<file path="src/rtl/mem_bus_arbiter.sv">
// mem_bus_arbiter: shares one single-port memory bus between the CPU fetch and data ports.
// Optional ARB_TIMEOUT_EN: abort a bus cycle after TIMEOUT_CYCLES wait states (Rev 1.0).
`default_nettype none

module mem_bus_arbiter #(
  parameter int ADDR_W         = 32,
  parameter int DATA_W         = 32,
  parameter int TIMEOUT_CYCLES = 255
) (
  input  logic                clk,
  input  logic                reset,
  input  logic                if_req,
  input  logic [ADDR_W-1:0]   if_addr,
  output logic                if_ack,
  output logic [DATA_W-1:0]   if_rdata,
  output logic                if_err,
  input  logic                d_read,
  input  logic                d_write,
  input  logic [ADDR_W-1:0]   d_addr,
  input  logic [DATA_W-1:0]   d_wdata,
  input  logic [DATA_W/8-1:0] d_byteen,
  output logic                d_ack,
  output logic [DATA_W-1:0]   d_rdata,
  output logic                d_err,
  output logic [ADDR_W-1:0]   mem_address,
  output logic                mem_read,
  output logic                mem_write,
  output logic [DATA_W-1:0]   mem_writedata,
  output logic [DATA_W/8-1:0] mem_byteenable,
  input  logic                mem_waitrequest,
  input  logic [DATA_W-1:0]   mem_readdata,
  output logic                busy
);

  localparam int BE_W = DATA_W / 8;

  typedef enum logic [1:0] {
    S_IDLE  = 2'd0,
    S_DATA  = 2'd1,
    S_FETCH = 2'd2
  } state_t;

  state_t              state_q, state_d;
  logic [ADDR_W-1:0]   addr_q, addr_d;
  logic [DATA_W-1:0]   wdata_q, wdata_d;
  logic [BE_W-1:0]     be_q, be_d;
  logic                wr_q, wr_d;
  logic                if_ack_q, if_ack_d;
  logic                d_ack_q, d_ack_d;
  logic [DATA_W-1:0]   if_rdata_q, if_rdata_d;
  logic [DATA_W-1:0]   d_rdata_q, d_rdata_d;

`ifdef ARB_TIMEOUT_EN
  localparam int TO_W = ($clog2(TIMEOUT_CYCLES + 1) < 8) ? 8 : $clog2(TIMEOUT_CYCLES + 1);
  logic [TO_W-1:0]     cnt_q, cnt_d;
  logic                if_err_q, if_err_d;
  logic                d_err_q, d_err_d;
`endif

  always_comb begin
    state_d    = state_q;
    addr_d     = addr_q;
    wdata_d    = wdata_q;
    be_d       = be_q;
    wr_d       = wr_q;
    if_ack_d   = 1'b0;
    d_ack_d    = 1'b0;
    if_rdata_d = if_rdata_q;
    d_rdata_d  = d_rdata_q;
`ifdef ARB_TIMEOUT_EN
    cnt_d      = cnt_q;
    if_err_d   = 1'b0;
    d_err_d    = 1'b0;
`endif
    case (state_q)
      S_IDLE: begin
        // A requester being acked this cycle still shows its request; masking it avoids a re-issue.
        if ((d_read || d_write) && !d_ack_q) begin
          addr_d  = d_addr;
          wdata_d = d_wdata;
          be_d    = d_byteen;
          wr_d    = d_write;
          state_d = S_DATA;
`ifdef ARB_TIMEOUT_EN
          cnt_d   = '0;
`endif
        end else if (if_req && !if_ack_q) begin
          addr_d  = if_addr;
          be_d    = '1;
          wr_d    = 1'b0;
          state_d = S_FETCH;
`ifdef ARB_TIMEOUT_EN
          cnt_d   = '0;
`endif
        end
      end
      S_DATA, S_FETCH: begin
        if (!mem_waitrequest) begin
          state_d = S_IDLE;
          if (state_q == S_FETCH) begin
            if_ack_d   = 1'b1;
            if_rdata_d = mem_readdata;
          end else begin
            d_ack_d = 1'b1;
            if (!wr_q) d_rdata_d = mem_readdata;
          end
`ifdef ARB_TIMEOUT_EN
        end else if (cnt_q == TO_W'(TIMEOUT_CYCLES - 1)) begin
          // This edge is the TIMEOUT_CYCLES-th wait state: abort, rdata left untouched.
          state_d = S_IDLE;
          if (state_q == S_FETCH) begin
            if_ack_d = 1'b1;
            if_err_d = 1'b1;
          end else begin
            d_ack_d = 1'b1;
            d_err_d = 1'b1;
          end
        end else begin
          cnt_d = cnt_q + 1'b1;
`endif
        end
      end
      default: state_d = S_IDLE;
    endcase
  end

  always_ff @(posedge clk or negedge reset) begin
    if (!reset) begin
      state_q    <= S_IDLE;
      addr_q     <= '0;
      wdata_q    <= '0;
      be_q       <= '0;
      wr_q       <= 1'b0;
      if_ack_q   <= 1'b0;
      d_ack_q    <= 1'b0;
      if_rdata_q <= '0;
      d_rdata_q  <= '0;
`ifdef ARB_TIMEOUT_EN
      cnt_q      <= '0;
      if_err_q   <= 1'b0;
      d_err_q    <= 1'b0;
`endif
    end else begin
      state_q    <= state_d;
      addr_q     <= addr_d;
      wdata_q    <= wdata_d;
      be_q       <= be_d;
      wr_q       <= wr_d;
      if_ack_q   <= if_ack_d;
      d_ack_q    <= d_ack_d;
      if_rdata_q <= if_rdata_d;
      d_rdata_q  <= d_rdata_d;
`ifdef ARB_TIMEOUT_EN
      cnt_q      <= cnt_d;
      if_err_q   <= if_err_d;
      d_err_q    <= d_err_d;
`endif
    end
  end

  // Strobes decode straight from the state register so a reset drops them at once.
  assign mem_read       = (state_q == S_FETCH) || ((state_q == S_DATA) && !wr_q);
  assign mem_write      = (state_q == S_DATA) && wr_q;
  assign mem_address    = addr_q;
  assign mem_writedata  = wdata_q;
  assign mem_byteenable = be_q;
  assign busy           = (state_q != S_IDLE);
  assign if_ack         = if_ack_q;
  assign d_ack          = d_ack_q;
  assign if_rdata       = if_rdata_q;
  assign d_rdata        = d_rdata_q;

`ifdef ARB_TIMEOUT_EN
  assign if_err = if_err_q;
  assign d_err  = d_err_q;
`else
  assign if_err = 1'b0;
  assign d_err  = 1'b0;
`endif

endmodule

`default_nettype wire

</file>
<file path="config.mk">
export PLATFORM = asap7
export DESIGN_NAME = mem_bus_arbiter
export DESIGN_NICKNAME = d
export VERILOG_FILES = /design/src/rtl/mem_bus_arbiter.sv
export SDC_FILE = /design/constraint.sdc
export NUM_CORES = 1
export LEC_CHECK = 0
export BUFFER_PORTS_ARGS = -buffer_cell BUFx2_ASAP7_75t_R
export CORE_ASPECT_RATIO = 1.4
export CORE_UTILIZATION = 56
export CORNER = TC
export DETAILED_ROUTE_END_ITERATION = 12
export GPL_TIMING_DRIVEN = 0
export PLACE_DENSITY_LB_ADDON = 0.2
export SLEW_MARGIN = 20
export SYNTH_ARGS = -nofsm -noshare
export SYNTH_HDL_FRONTEND = slang
export SYNTH_SLANG_ARGS = --single-unit
</file>
<file path="constraint.sdc">
# times in ps, capacitances in fF
create_clock -name clk -period 395 [get_ports clk]
set_clock_uncertainty 20 [all_clocks]
set_input_delay 59.25 -clock clk [delete_from_list [all_inputs] [get_ports clk]]
set_output_delay 59.25 -clock clk [all_outputs]
set_load 1 [all_outputs]
</file>
<file path="asap7_excerpts/config.mk">
# Excerpt of asap7/config.mk
# The design's config.mk overrides what is set with ?=.
export DONT_USE_CELLS          = *x1p*_ASAP7* *xp*_ASAP7*
export DONT_USE_CELLS          += SDF* ICG*
export MIN_ROUTING_LAYER       ?= M2
export MIN_CLK_ROUTING_LAYER   ?= M4
export MAX_ROUTING_LAYER       ?= M7
</file>
<file path="asap7_excerpts/tech.lef">
# Excerpt of asap7/lef/asap7_tech_1x_201209.lef
LAYER M1
  TYPE ROUTING ;
  DIRECTION VERTICAL ;
  PITCH 0.036 ;
  WIDTH 0.018 ;
END M1
LAYER M2
  TYPE ROUTING ;
  DIRECTION HORIZONTAL ;
  WIDTH 0.018 ;
  PITCH 0.045 0.036 ;
END M2
LAYER M3
  TYPE ROUTING ;
  DIRECTION VERTICAL ;
  PITCH 0.036 ;
  WIDTH 0.018 ;
END M3
LAYER M4
  TYPE ROUTING ;
  DIRECTION HORIZONTAL ;
  PITCH 0.048 ;
  WIDTH 0.024 ;
END M4
LAYER M5
  TYPE ROUTING ;
  DIRECTION VERTICAL ;
  PITCH 0.048 ;
  WIDTH 0.024 ;
END M5
LAYER M6
  TYPE ROUTING ;
  DIRECTION HORIZONTAL ;
  PITCH 0.064 ;
  WIDTH 0.032 ;
END M6
LAYER M7
  TYPE ROUTING ;
  DIRECTION VERTICAL ;
  PITCH 0.064 ;
  WIDTH 0.032 ;
  TYPE ROUTING ;
  DIRECTION VERTICAL ;
END M7
# Excerpt of asap7/lef/asap7sc7p5t_28_R_1x_220121a.lef
SITE asap7sc7p5t
  CLASS CORE ;
  SIZE 0.054 BY 0.270 ;
END asap7sc7p5t
</file>
<file path="asap7_excerpts/setRC.tcl">
# Excerpt of asap7/setRC.tcl
# kohm/um and fF/um, for estimates until the routed wires are extracted.
set_layer_rc -layer M2 -resistance 4.62311E-02 -capacitance 1.84542E-01
set_layer_rc -layer M3 -resistance 3.63251E-02 -capacitance 1.53955E-01
set_layer_rc -layer M4 -resistance 2.03083E-02 -capacitance 1.89434E-01
set_layer_rc -layer M5 -resistance 1.93005E-02 -capacitance 1.71593E-01
set_layer_rc -layer M6 -resistance 1.18619E-02 -capacitance 1.76146E-01
set_layer_rc -layer M7 -resistance 1.25311E-02 -capacitance 1.47030E-01
set_wire_rc -signal -resistance 3.23151E-02 -capacitance 1.73323E-01
set_wire_rc -clock -resistance 5.13971E-02 -capacitance 1.44549E-01
</file>
<file path="asap7_excerpts/cells.lib">
/* An excerpt, not the whole library; the values are those that the flow read. It holds, for a
   selection of cell families, the type with the most total area after synthesis of run 1. Some
   cells of the worst setup path after synthesis of run 1 are included. Some of that path's arcs
   have their delay table, with only the index points near the path's slews and loads. Where several
   tables fit an arc's edges, the slowest sets its delay; tables that set no delay on this path are
   left out. Units and nominal conditions, the same in each file, are given once. Other cells,
   attributes and tables are omitted. */
/* asap7/lib/NLDM/asap7sc7p5t_AO_RVT_TT_nldm_211120.lib.gz */
library (asap7sc7p5t_AO_RVT_TT_nldm_211120) {
  delay_model : table_lookup;
  capacitive_load_unit (1,ff);
  leakage_power_unit : "1pW";
  time_unit : "1ps";
  voltage_unit : "1V";
  nom_temperature : 25;
  nom_voltage : 0.7;
  operating_conditions (PVT_0P7V_25C) {
    process : 1;
    temperature : 25;
    voltage : 0.7;
  }
  lu_table_template (delay_template_7x7_x1) {
    variable_1 : input_net_transition;
    variable_2 : total_output_net_capacitance;
  }
  cell (AO21x1_ASAP7_75t_R) {
    area : 0.08748;
    leakage_power () {
      value : 121.333;
    }
    pin (Y) {
      direction : output;
      function : "(A1 * A2) + (B)";
      max_capacitance : 46.08;
      timing () {
        related_pin : "B";
        timing_sense : positive_unate;
        timing_type : combinational;
        when : "(!A1 * A2)";
        cell_rise (delay_template_7x7_x1) {
          index_1 ("10, 20, 40");
          index_2 ("0.72, 1.44");
          values ( \
            "15.5146, 18.6053", \
            "18.483, 21.5831", \
            "22.6296, 25.7789" \
          );
        }
      }
    }
    pin (A1) {
      direction : input;
      capacitance : 0.556025;
      rise_capacitance : 0.556025;
      fall_capacitance : 0.547479;
    }
    pin (A2) {
      direction : input;
      capacitance : 0.57002;
      rise_capacitance : 0.57002;
      fall_capacitance : 0.56961;
    }
    pin (B) {
      direction : input;
      capacitance : 0.570737;
      rise_capacitance : 0.56451;
      fall_capacitance : 0.570737;
    }
  }
}
/* asap7/lib/NLDM/asap7sc7p5t_INVBUF_RVT_TT_nldm_220122.lib.gz */
library (asap7sc7p5t_INVBUF_RVT_TT_nldm_211120) {
  lu_table_template (delay_template_7x7_x1) {
    variable_1 : input_net_transition;
    variable_2 : total_output_net_capacitance;
  }
  cell (BUFx2_ASAP7_75t_R) {
    area : 0.0729;
    pin (Y) {
      direction : output;
      function : "A";
      max_capacitance : 92.16;
      timing () {
        related_pin : "A";
        timing_sense : positive_unate;
        timing_type : combinational;
        cell_rise (delay_template_7x7_x1) {
          index_1 ("10, 20, 40, 80");
          index_2 ("2.88, 5.76");
          values ( \
            "22.2233, 28.3809", \
            "25.515, 31.5351", \
            "31.04, 37.1229", \
            "38.488, 44.615" \
          );
        }
      }
    }
    pin (A) {
      direction : input;
      capacitance : 0.534279;
      rise_capacitance : 0.534279;
      fall_capacitance : 0.53423;
    }
  }
  cell (INVx1_ASAP7_75t_R) {
    area : 0.04374;
    leakage_power () {
      value : 51.1588;
    }
    pin (Y) {
      direction : output;
      function : "!A";
      max_capacitance : 46.08;
      timing () {
        related_pin : "A";
        timing_sense : negative_unate;
        timing_type : combinational;
        cell_rise (delay_template_7x7_x1) {
          index_1 ("40, 80");
          index_2 ("1.44, 2.88, 5.76");
          values ( \
            "20.6986, 28.2361, 39.9619", \
            "28.1233, 38.7407, 54.3196" \
          );
        }
      }
    }
    pin (A) {
      direction : input;
      capacitance : 0.619928;
      rise_capacitance : 0.619928;
      fall_capacitance : 0.619647;
    }
  }
}
/* asap7/lib/NLDM/asap7sc7p5t_SEQ_RVT_TT_nldm_220123.lib */
library (asap7sc7p5t_SEQ_RVT_TT_nldm_220123) {
  lu_table_template (delay_template_7x7) {
    variable_1 : input_net_transition;
    variable_2 : total_output_net_capacitance;
  }
  cell (DFFASRHQNx1_ASAP7_75t_R) {
    area : 0.37908;
    leakage_power () {
      value : 288.555;
    }
    pin (QN) {
      direction : output;
      function : "IQN";
      max_capacitance : 46.08;
      timing () {
        related_pin : "CLK";
        timing_sense : non_unate;
        timing_type : rising_edge;
        cell_fall (delay_template_7x7) {
          index_1 ("5, 10");
          index_2 ("2.88, 5.76");
          values ( \
            "67.2161, 80.6453", \
            "68.9454, 82.3745" \
          );
        }
      }
    }
    pin (CLK) {
      direction : input;
      capacitance : 0.462899;
      rise_capacitance : 0.462899;
      fall_capacitance : 0.461096;
    }
    pin (D) {
      direction : input;
      capacitance : 0.561679;
      rise_capacitance : 0.561679;
      fall_capacitance : 0.558755;
    }
    pin (RESETN) {
      direction : input;
      capacitance : 0.73979;
      rise_capacitance : 0.73979;
      fall_capacitance : 0.737324;
    }
    pin (SETN) {
      direction : input;
      capacitance : 1.07945;
      rise_capacitance : 1.07724;
      fall_capacitance : 1.07945;
    }
    ff (IQN,IQNN) {
      clear : "!SETN";
      clocked_on : "CLK";
      next_state : "!D";
      preset : "!RESETN";
    }
  }
}
/* asap7/lib/NLDM/asap7sc7p5t_SIMPLE_RVT_TT_nldm_211120.lib.gz */
library (asap7sc7p5t_SIMPLE_RVT_TT_nldm_211120) {
  lu_table_template (delay_template_7x7_x1) {
    variable_1 : input_net_transition;
    variable_2 : total_output_net_capacitance;
  }
  cell (AND3x1_ASAP7_75t_R) {
    area : 0.08748;
    pin (Y) {
      direction : output;
      function : "(A * B * C)";
      max_capacitance : 46.08;
      timing () {
        related_pin : "C";
        timing_sense : positive_unate;
        timing_type : combinational;
        cell_rise (delay_template_7x7_x1) {
          index_1 ("20, 40");
          index_2 ("0.72, 1.44, 2.88");
          values ( \
            "26.0358, 29.7683, 36.2138", \
            "28.9377, 32.7618, 39.3041" \
          );
        }
      }
    }
    pin (A) {
      direction : input;
      capacitance : 0.589755;
      rise_capacitance : 0.589102;
      fall_capacitance : 0.589755;
    }
    pin (B) {
      direction : input;
      capacitance : 0.553015;
      rise_capacitance : 0.553015;
      fall_capacitance : 0.541101;
    }
    pin (C) {
      direction : input;
      capacitance : 0.55229;
      rise_capacitance : 0.55229;
      fall_capacitance : 0.539277;
    }
  }
}
</file>
* Cells and area after synthesis of run 1, for the excerpt's cell types
** Cells by type
- DFFASRHQNx1 :: count 137, total area 51.934 um^2
- INVx1 :: count 171, total area 7.480 um^2
- AO21x1 :: count 64, total area 5.599 um^2
- BUFx2 :: count 51, total area 3.718 um^2
- AND3x1 :: count 35, total area 3.062 um^2
- other types (22) :: count 235, total area 27.206 um^2
- all cells :: count 693, total area 98.998 um^2

* Worst setup path after synthesis of run 1, arc by arc
No wires, ideal clock.
** Start of the path
- Path type :: register to output
- Clock arrival at the launching flip-flop :: 0.0 ps
** Arcs
- DFFASRHQNx1 :: arc CLK to QN, transitions rise to fall, input slew 0.0 ps, fanout 8, output load 4.77 fF, arc delay 74.3 ps, arrival at the output 74.3 ps
- INVx1 :: arc A to Y, transitions fall to rise, input slew 50.1 ps, fanout 4, output load 2.14 fF, arc delay 26.6 ps, arrival at the output 100.9 ps
- BUFx2 :: arc A to Y, transitions rise to rise, input slew 31.1 ps, fanout 10, output load 4.87 fF, arc delay 32.8 ps, arrival at the output 133.7 ps
- BUFx2 :: arc A to Y, transitions rise to rise, input slew 25.5 ps, fanout 10, output load 5.45 fF, arc delay 32.4 ps, arrival at the output 166.1 ps
- AND3x1 :: arc C to Y, transitions rise to rise, input slew 27.8 ps, fanout 1, output load 0.56 fF, arc delay 26.3 ps, arrival at the output 192.4 ps
- AO21x1 :: arc B to Y, transitions rise to rise, input slew 11.9 ps, fanout 1, output load 1.00 fF, arc delay 17.3 ps, arrival at the output 209.7 ps
** At the end point
- Data arrival time :: 209.7 ps
- Required time :: 315.8 ps
- Slack :: 106.0 ps

==> results_dict.tcl, run 1 <==
set metrics [dict create \
    status "complete, no violations" \
    place_hpwl_um 2010 \
    hold_path.class "primary input to register" \
    synthCells 693 \
    synth_xor_area_share_pct 0 \
    drc 0 \
    hold_ws_ps 3.53 \
    synth.area.top_cells "DFFASRHQNx1 52%, INVx1 7.6%, AO21x1 5.7%, AOI22x1 4.7%, AO32x1 4.0%" \
    setup_ws_ps 11.8 \
    htree_levels 4 \
    cp_slowest_cell "DFFASRHQNx1" \
    syn_area_um2 99.0 \
    reg2regPathDepth 6 \
    cp.depth 5 \
    rsz0062_at_grt "false" \
    fp.dieW_um 13.2 \
    routed_via_density 6.66 \
    yosysMostFrequentCell "INVx1" \
    synth_adder_area_share_pct 0 \
    ant_nets 0 \
    first_iter_violations 208 \
    yosys.area.top_type "DFFASRHQNx1" \
    grt_max_degree 60 \
    synth_compound_area_share_pct 22.3 \
    ys_ff_latch 137 \
    cts_tree "done" \
    arrival_ps 304 \
    synth_comb_area_leader "compound AO/OA/AOI/OAI gates" \
    crit_top_cell "BUFx2" \
    finalPower_mw 2.45 \
    crit_type "register to output port" \
    synth_warnings 1 \
    cts_buffers 17 \
    ios 277 \
    worst_setup_path_start_kind "register" \
    p_leak_nw 102 \
    dr.pass1.iters 4 \
    yosys_most_used_dff "DFFASRHQNx1" \
    fmax_ghz 2.61 \
    crit_chain "BUFx3 -> AND2x6 -> INVx1 -> BUFx2 -> BUFx2" \
    finalNonFillerCells 1429 \
    drive_above_1_share_pct 45.3 \
    hold_viol 0 \
    cts.path.max_buffers 2 \
    nFillCells 684 \
    tns_ps 0 \
    ys_types 27 \
    synth_commonest_cells "171 x INVx1, 137 x DFFASRHQNx1, 64 x AO21x1" \
    place_ws_ps 69.4 \
    grt_overflow 0 \
    synth_top_area_share_pct 52.5 \
    rows 57 \
    vias 9517 \
    ir_drop_mv 9.37 \
    endpoint_kind "output port" \
    core_area_um2 172 \
    dpl-instance-area_um2 129 \
    worst_pin_slew_ps 145 \
    hold_depth 4 \
    cp.required_ps 316 \
    cts.clk_slew.worst_paths_ps 17 \
    track_usage_pct 15.4 \
    yosysSeqAreaShare_pct 52.5 \
    diodes 0 \
    final_core_util_pct 85.7 \
    syn_to_final_growth_pct 48.9 \
    crit_buf_inv 4 \
    cpPeakStageDelay_ps 66 \
    power_density_nw_per_um2 16600 \
    port_buffers 274 \
    insertion_delay_ps 84 \
    die_area_um2 235 \
    wl_per_cell_um 2.09 \
    setup_viol 0 \
    finalInstanceArea_um2 147 \
    cp_max_fo 10 \
    numClockSinks 137 \
    synthArstFlopShare_pct 100 \
    cts-root-buf "BUFx4" \
    wl_um 2980 \
    place_inst 1220 \
    period_share_pct 97.0 \
    grt_pass1_vias 9185 \
    grt_pass1_wl_um 4630 \
    yosys.area_share.simple_pct 12.0 \
    min_period_ps 383 \
    slew_headroom_pct 54.8 \
    finalNetCount 1441 \
    start_util_pct 57.5 \
    avgSynthCellArea_um2 0.143 \
    drv_cap 0 \
    finalWeightedCongestion 0.563 \
    die_h_um 17.7 \
    path_delay_family "buffers and inverters" \
    maxSlewViolCount 0 \
]
-- final cells by class --
type | count | area [µm²] | share of cell area (%)
clock inverters | 12 | 1.55 | 1.05
tie cells | 139 | 6.08 | 4.12
plain buffers | 63 | 5.47 | 3.71
flip-flops and latches | 137 | 51.9 | 35.2
clock buffers | 19 | 3.65 | 2.47
repair buffers | 455 | 34.0 | 23.0
multi-input cells | 319 | 34.0 | 23.0
well taps | 114 | 3.32 | 2.25
inverters | 171 | 7.48 | 5.07
-- what timing repair did --
action / in CTS / in global routing
gates cloned: 0 / 0
resized for setup: 0 / 1
setup endpoints to repair: 2 / 1
hold endpoints to repair: 132 / 10
setup buffers: 2 / 0
hold buffers: 167 / 10
-- layout by cell type, fill, tap and decap left out, types with 2 or more instances in the layout --
| cell | netlist | routed |
|---|---|---|
| AOI22x1 | 32 | 32 |
| OR4x1 | 32 | 32 |
| AOI21x1 | 33 | 33 |
| NAND2x1 | 2 | 2 |
| BUFx3 | 6 | 9 |
| AO32x1 | 34 | 34 |
| AND3x1 | 35 | 35 |
| TIELOx1 | 1 | 2 |
| INVx3 | 0 | 5 |
| INVx1 | 171 | 171 |
| DFFASRHQNx1 | 137 | 137 |
| INVx4 | 0 | 2 |
| BUFx12f | 3 | 3 |
| TIEHIx1 | 1 | 137 |
| AO21x1 | 64 | 64 |
| OR2x4 | 4 | 4 |
| BUFx4f | 3 | 3 |
| OA21x2 | 38 | 38 |
| BUFx24 | 0 | 2 |
| OR3x1 | 6 | 6 |
| BUFx2 | 51 | 500 |
| AND5x1 | 32 | 32 |
| BUFx10 | 0 | 17 |
| INVx6 | 0 | 2 |
-- worst paths after layout --
kind | from | end | slack (ps)
worst min register to register | mem_address[2] | mem_address[2] | 38
worst max register to register | state_q[0] | mem_address[12] | 85
worst max-delay path | state_q[0] | busy | 12
min in group asynchronous | reset | mem_address[29] | 8
max in group asynchronous | reset | if_rdata[18] | 279
worst min-delay path | d_wdata[27] | mem_writedata[27] | 4
-- metal layers --
layer / wire length [µm] / global-route usage [%] / share of wire [%] / vias to the layer above
M1: - / - / - / 3440
M7: 0 / 0 / 0 / -
M5: 202 / 6.87 / 6.8 / 0
M6: 0 / 0 / 0 / 0
M3: 1560 / 33.3 / 52 / 969
M4: 388 / 5.34 / 13 / 220
M2: 834 / 29.8 / 28 / 4888
-- worst min-delay path: stages --
cell	delay, ps
BUFx2	15
BUFx2	17
AND3x1	14
AO21x1	17
-- cells by family (layout without fill, tap and decap cells) --
logic type      count (synthesis)  after routing
other cells                     2            139
buf+inv                       235            720
compound gates                202            202
flops                         137            137
simple gates                  117            117
-- report_power, final --
group	switching, mW	internal (mW)
sequential	0.0903	0.710
clock	0.179	0.206
combinational	0.642	0.619
-- flip-flops by register name, indices dropped and copies added, names as in the netlist --
signal,cells
wr_q,1
if_rdata,32
state_q,2
if_ack,1
d_ack,1
d_rdata,32
mem_address,32
mem_byteenable,4
mem_writedata,32
Power figures use the tool's default switching activity.
==> run 2, diff against run 1 <==
--- a/config.mk
+++ b/config.mk
@@ -10,7 +10,7 @@
 export CORE_UTILIZATION = 56
 export CORNER = TC
 export DETAILED_ROUTE_END_ITERATION = 12
-export GPL_TIMING_DRIVEN = 0
+export GPL_TIMING_DRIVEN = 1
 export PLACE_DENSITY_LB_ADDON = 0.2
 export SLEW_MARGIN = 20
 export SYNTH_ARGS = -nofsm -noshare
==> constraint.sdc (replaced) <==
# times in ps, capacitances in fF
create_clock -name clk -period 480 [get_ports clk]
set_clock_uncertainty 20 [all_clocks]
set_input_delay 72 -clock clk [delete_from_list [all_inputs] [get_ports clk]]
set_output_delay 72 -clock clk [all_outputs]
set_load 1 [all_outputs]
==> results_dict.tcl, run 2 (synthesis gave the netlist of run 1 again) <==
set metrics [dict create \
    status "complete, no violations" \
    p_leak_nw 87.6 \
    diodes 0 \
    postCtsSetupRepairBufs 0 \
    ios 277 \
    rows 57 \
    vias 8543 \
    fmax_ghz 2.37 \
    drv_cap 0 \
    die_h_um 17.7 \
    routed_via_density 6.74 \
    drc 0 \
    track_usage_pct 13.3 \
    port_buffers 274 \
    cts.path.max_buffers 2 \
    tns_ps 0 \
    regArea_um2 51.9 \
    ant_nets 0 \
    maxSlewViolCount 0 \
    cts_hold_buf 65 \
    cts-root-buf "BUFx4" \
    grt_max_degree 65 \
    slew_headroom_pct 33.0 \
    grt_overflow 0 \
    setup_viol 0 \
    min_period_ps 423 \
    power_density_nw_per_um2 13900 \
    final_core_util_pct 78.0 \
    cp_max_fo 36 \
    wl_per_cell_um 2.03 \
    finalInstanceArea_um2 134 \
    wl_um 2580 \
    crit_type "register to output port" \
    ir_drop_mv 8.04 \
    htree_levels 4 \
    intPower_mw 1.16 \
    nFillCells 827 \
    mostFrequentLayoutCell "BUFx2" \
    start_util_pct 57.5 \
    period_share_pct 88.0 \
    worst_pin_slew_ps 214 \
    grt_pass1_wl_um 4060 \
    grt_pass1_vias 8116 \
    finalNetCount 1278 \
    place_inst 1169 \
    hold_path.class "primary input to register" \
    syn_to_final_growth_pct 35.5 \
    finalNonFillerCells 1267 \
    hold_viol 0 \
    cpPeakStageDelay_ps 58 \
    cp_slowest_cell "INVx2" \
    fp.dieW_um 13.2 \
    cts.clk_slew.worst_paths_ps 17 \
    switchingPower_uw 696 \
    power.clock.fraction_pct 17.1 \
    numClockSinks 137 \
    insertion_delay_ps 84 \
    power_frac_comb_pct 47.5 \
    dpl-instance-area_um2 124 \
    cts_tree "done" \
    pwr-share-seq_pct 35.4 \
    rsz0062_at_grt "false" \
    die_area_um2 235 \
    first_iter_violations 144 \
    core_area_um2 172 \
    p_sw_share_pct 37.4 \
    ff2ff_setup_slack_ps 137 \
    cts_resized 0 \
    cp.required_ps 388 \
    crit_chain "BUFx3 -> AND2x6 -> INVx2 -> BUFx2" \
    final_cell_mix "341 x BUFx2, 169 x INVx1, 137 x DFFASRHQNx1, 137 x TIEHIx1, 64 x AO21x1" \
    endpoint_kind "output port" \
    multi_input_area_um2 34.0 \
    worst_setup_path_start_kind "register" \
    dr.pass1.iters 4 \
    drive_above_1_share_pct 37.8 \
    finalWeightedCongestion 0.552 \
    place_hpwl_um 1770 \
    arrival_ps 331 \
    cts_buffers 17 \
]
## run 2: cell count changes in the layout (fill, tap and decap cells not counted), sizes merged
cell | before | now
BUF | 537 | 375
CKINVDC | 2 | 1
INV | 181 | 182
## run 2: metal layers
| metal | track usage (%) | vias to the layer above | share of wire, % | wire [µm] |
|---|---|---|---|---|
| M1 | - | 3115 | - | - |
| M2 | 27.6 | 4434 | 30 | 775 |
| M3 | 26.9 | 806 | 50 | 1290 |
| M4 | 5.55 | 188 | 13 | 342 |
| M5 | 5.73 | 0 | 6.4 | 165 |
| M6 | 0 | 0 | 0 | 0 |
| M7 | 0 | - | 0 | 0 |
## run 2: cell type report
class,count,area share [%]
Clock inverter,12,0.989
Inverter,171,5.60
Tap cell,114,2.48
Timing Repair Buffer,355,19.6
Clock buffer,20,2.77
Tie cell,139,4.53
Multi-Input combinational cell,319,25.3
Sequential cell,137,38.7
## run 2: worst max-delay path: cells and delay by family (launching register included)
family	cells	cell delay (ps)
flops	1	56
simple gates	1	46
buf+inv	3	132
## run 2: final timing paths
| kind | startpoint | end | cells after the start |
|---|---|---|---|
| max | state_q[1] | busy | 4 |
| min | mem_readdata[22] | d_rdata[22] | 3 |
| max reg2reg | state_q[1] | mem_address[24] | 6 |
| min reg2reg | mem_address[11] | mem_address[11] | 1 |
| max in group asynchronous | reset | mem_address[3] | 4 |
| min in group asynchronous | reset | mem_address[28] | 3 |
## run 2: stage by stage
step           power (mW)  hold slack [ps]  setup WS (ps)
2_1_floorplan        1.29             30.8            178
3_3_place_gp         1.53             36.6            118
3_5_place_dp         1.53             37.4            116
4_1_cts              1.86             7.44           60.0
5_1_grt              1.92             5.97           44.4
6_report             1.86             8.99           57.5
## run 2: power by group through the flow
stage	clock network (mW)	logic (mW)	registers, mW
after floorplan	0	0.638	0.655
after detailed placement	0	0.868	0.666
after global routing	0.329	0.928	0.667
after CTS	0.319	0.882	0.659
final	0.318	0.883	0.659
after global placement	0	0.862	0.663
==> run 3, diff against run 2 <==
--- a/config.mk
+++ b/config.mk
@@ -7,8 +7,9 @@
 export LEC_CHECK = 0
 export BUFFER_PORTS_ARGS = -buffer_cell BUFx2_ASAP7_75t_R
 export CORE_ASPECT_RATIO = 1.4
-export CORE_UTILIZATION = 56
+export CORE_UTILIZATION = 52
 export CORNER = TC
+export CTS_CLUSTER_DIAMETER = 20
 export DETAILED_ROUTE_END_ITERATION = 12
 export GPL_TIMING_DRIVEN = 1
 export PLACE_DENSITY_LB_ADDON = 0.2
==> constraint.sdc (replaced) <==
# times in ps, capacitances in fF
create_clock -name clk -period 410 [get_ports clk]
set_clock_uncertainty 20 [all_clocks]
set_input_delay 61.5 -clock clk [delete_from_list [all_inputs] [get_ports clk]]
set_output_delay 61.5 -clock clk [all_outputs]
set_load 1 [all_outputs]
==> results_dict.tcl, run 3 (synthesis gave the netlist of run 1 again) <==
set metrics [dict create \
    status "complete, no violations" \
    tns_ps 0 \
    worst_pin_slew_ps 166 \
    vias 8982 \
    mostFrequentLayoutCell "BUFx2" \
    grt_overflow 0 \
    drv_cap 0 \
    period_share_pct 94.5 \
    hold_depth 3 \
    grt_pass1_wl_um 4160 \
    wl_per_cell_um 1.98 \
    track_usage_pct 13.0 \
    intPower_mw 1.44 \
    cts.clk_slew.worst_paths_ps 15 \
    fmax_ghz 2.58 \
    ios 277 \
    cts_resized 0 \
    cts_tree "done" \
    ir_drop_mv 4.94 \
    worst_setup_path_start_kind "register" \
    die_h_um 18.3 \
    die_area_um2 250 \
    cts_buffers 17 \
    syn_to_final_growth_pct 43.6 \
    slew_headroom_pct 48.1 \
    cts-root-buf "BUFx4" \
    hold_viol 0 \
    regArea_um2 51.9 \
    nFillCells 946 \
    rows 60 \
    cp.required_ps 329 \
    p_sw_share_pct 36.9 \
    ant_nets 0 \
    grt_max_degree 69 \
    cp_max_fo 29 \
    hold_path.class "primary input to register" \
    route.m3.wl_um 1380 \
    p_leak_nw 95.4 \
    reg2regPathDepth 6 \
    dr.pass1.iters 4 \
    routed_via_density 6.53 \
    setup_viol 0 \
    drt-m2-wl_um 796 \
    fp.dieW_um 13.7 \
    grt_pass1_vias 8412 \
    htree_levels 4 \
    min_period_ps 388 \
    crit_type "register to output port" \
    power_frac_comb_pct 49.2 \
    numClockSinks 137 \
    cts.path.max_buffers 2 \
    pwr-share-seq_pct 33.9 \
    switchingPower_uw 839 \
    core_area_um2 188 \
    power_density_nw_per_um2 16000 \
    port_buffers 274 \
    postCtsSetupRepairBufs 0 \
    wl_m4_um 402 \
    power.clock.fraction_pct 16.9 \
    insertion_delay_ps 84 \
    endpoint_kind "output port" \
    final_core_util_pct 75.6 \
    rsz0062_at_grt "false" \
    finalWeightedCongestion 0.559 \
    start_util_pct 52.6 \
    drive_above_1_share_pct 42.9 \
    maxSlewViolCount 0 \
    place_hpwl_um 1840 \
    arrival_ps 306 \
    multi_input_area_um2 34.0 \
    first_iter_violations 231 \
    drc 0 \
    diodes 0 \
    wl_um 2730 \
    final_cell_mix "438 x BUFx2, 169 x INVx1, 137 x DFFASRHQNx1, 137 x TIEHIx1, 64 x AO21x1" \
    finalNetCount 1380 \
]
-- run 3: final timing paths --
kind	start	to	slack, ps
min in group asynchronous	reset	mem_address[28]	14
hold reg to reg	mem_address[13]	mem_address[13]	39
setup reg to reg	state_q[0]	mem_address[28]	72
max in group asynchronous	reset	d_rdata[2]	235
hold / removal	d_byteen[3]	mem_byteenable[3]	3
setup / recovery	state_q[0]	mem_read	22
-- run 3: through the flow --
stage,power (mW),cells,area [µm²],worst slack (ps),hold slack [ps]
finish,2.28,1375,142,22.4,3.40
global route,2.35,1375,142,11.0,0.127
CTS,2.26,1345,140,22.9,0.0892
detailed placement,1.80,1179,125,93.6,37.0
global placement,1.79,1179,125,97.0,36.7
floorplan,1.51,830,105,119,20.3
-- run 3: critical path, cell delays in order (launching register included) --
cell and delay (ps):
DFFASRHQNx1 85, INVx2 60, AND3x1 35, AO21x1 18, BUFx2 22
-- run 3: layer usage --
layer / vias up / part of all wire (%) / GRT usage, %
M1: 3319 / - / -
M2: 4638 / 29 / 27.0
M3: 845 / 50 / 26.6
M4: 180 / 15 / 5.21
M5: 0 / 5.5 / 5.28
M6: 0 / 0 / 0
M7: - / 0 / 0
-- run 3: timing repair --
action / in CTS / in global routing
endpoints found under the hold margin: 148 / 26
hold buffers: 134 / 30
setup endpoints to repair: 0 / 0
-- run 3: power by group through the flow --
stage	clock [mW]	sequential (mW)	combinational, mW
after floorplan	0	0.767	0.747
after global placement	0	0.775	1.02
after detailed placement	0	0.778	1.03
after CTS	0.388	0.769	1.10
after global routing	0.398	0.778	1.17
final	0.385	0.770	1.12
-- run 3: area by class of cell --
cell class                 instances  share of cell area, %
sequential                       137                   36.5
multi-input combinational        319                   23.9
timing repair buffer             457                   23.9
inverter                         171                   5.28
tie                              139                   4.28
clock buffer                      21                   2.81
tap                              120                   2.46
clock inverter                    11                  0.902
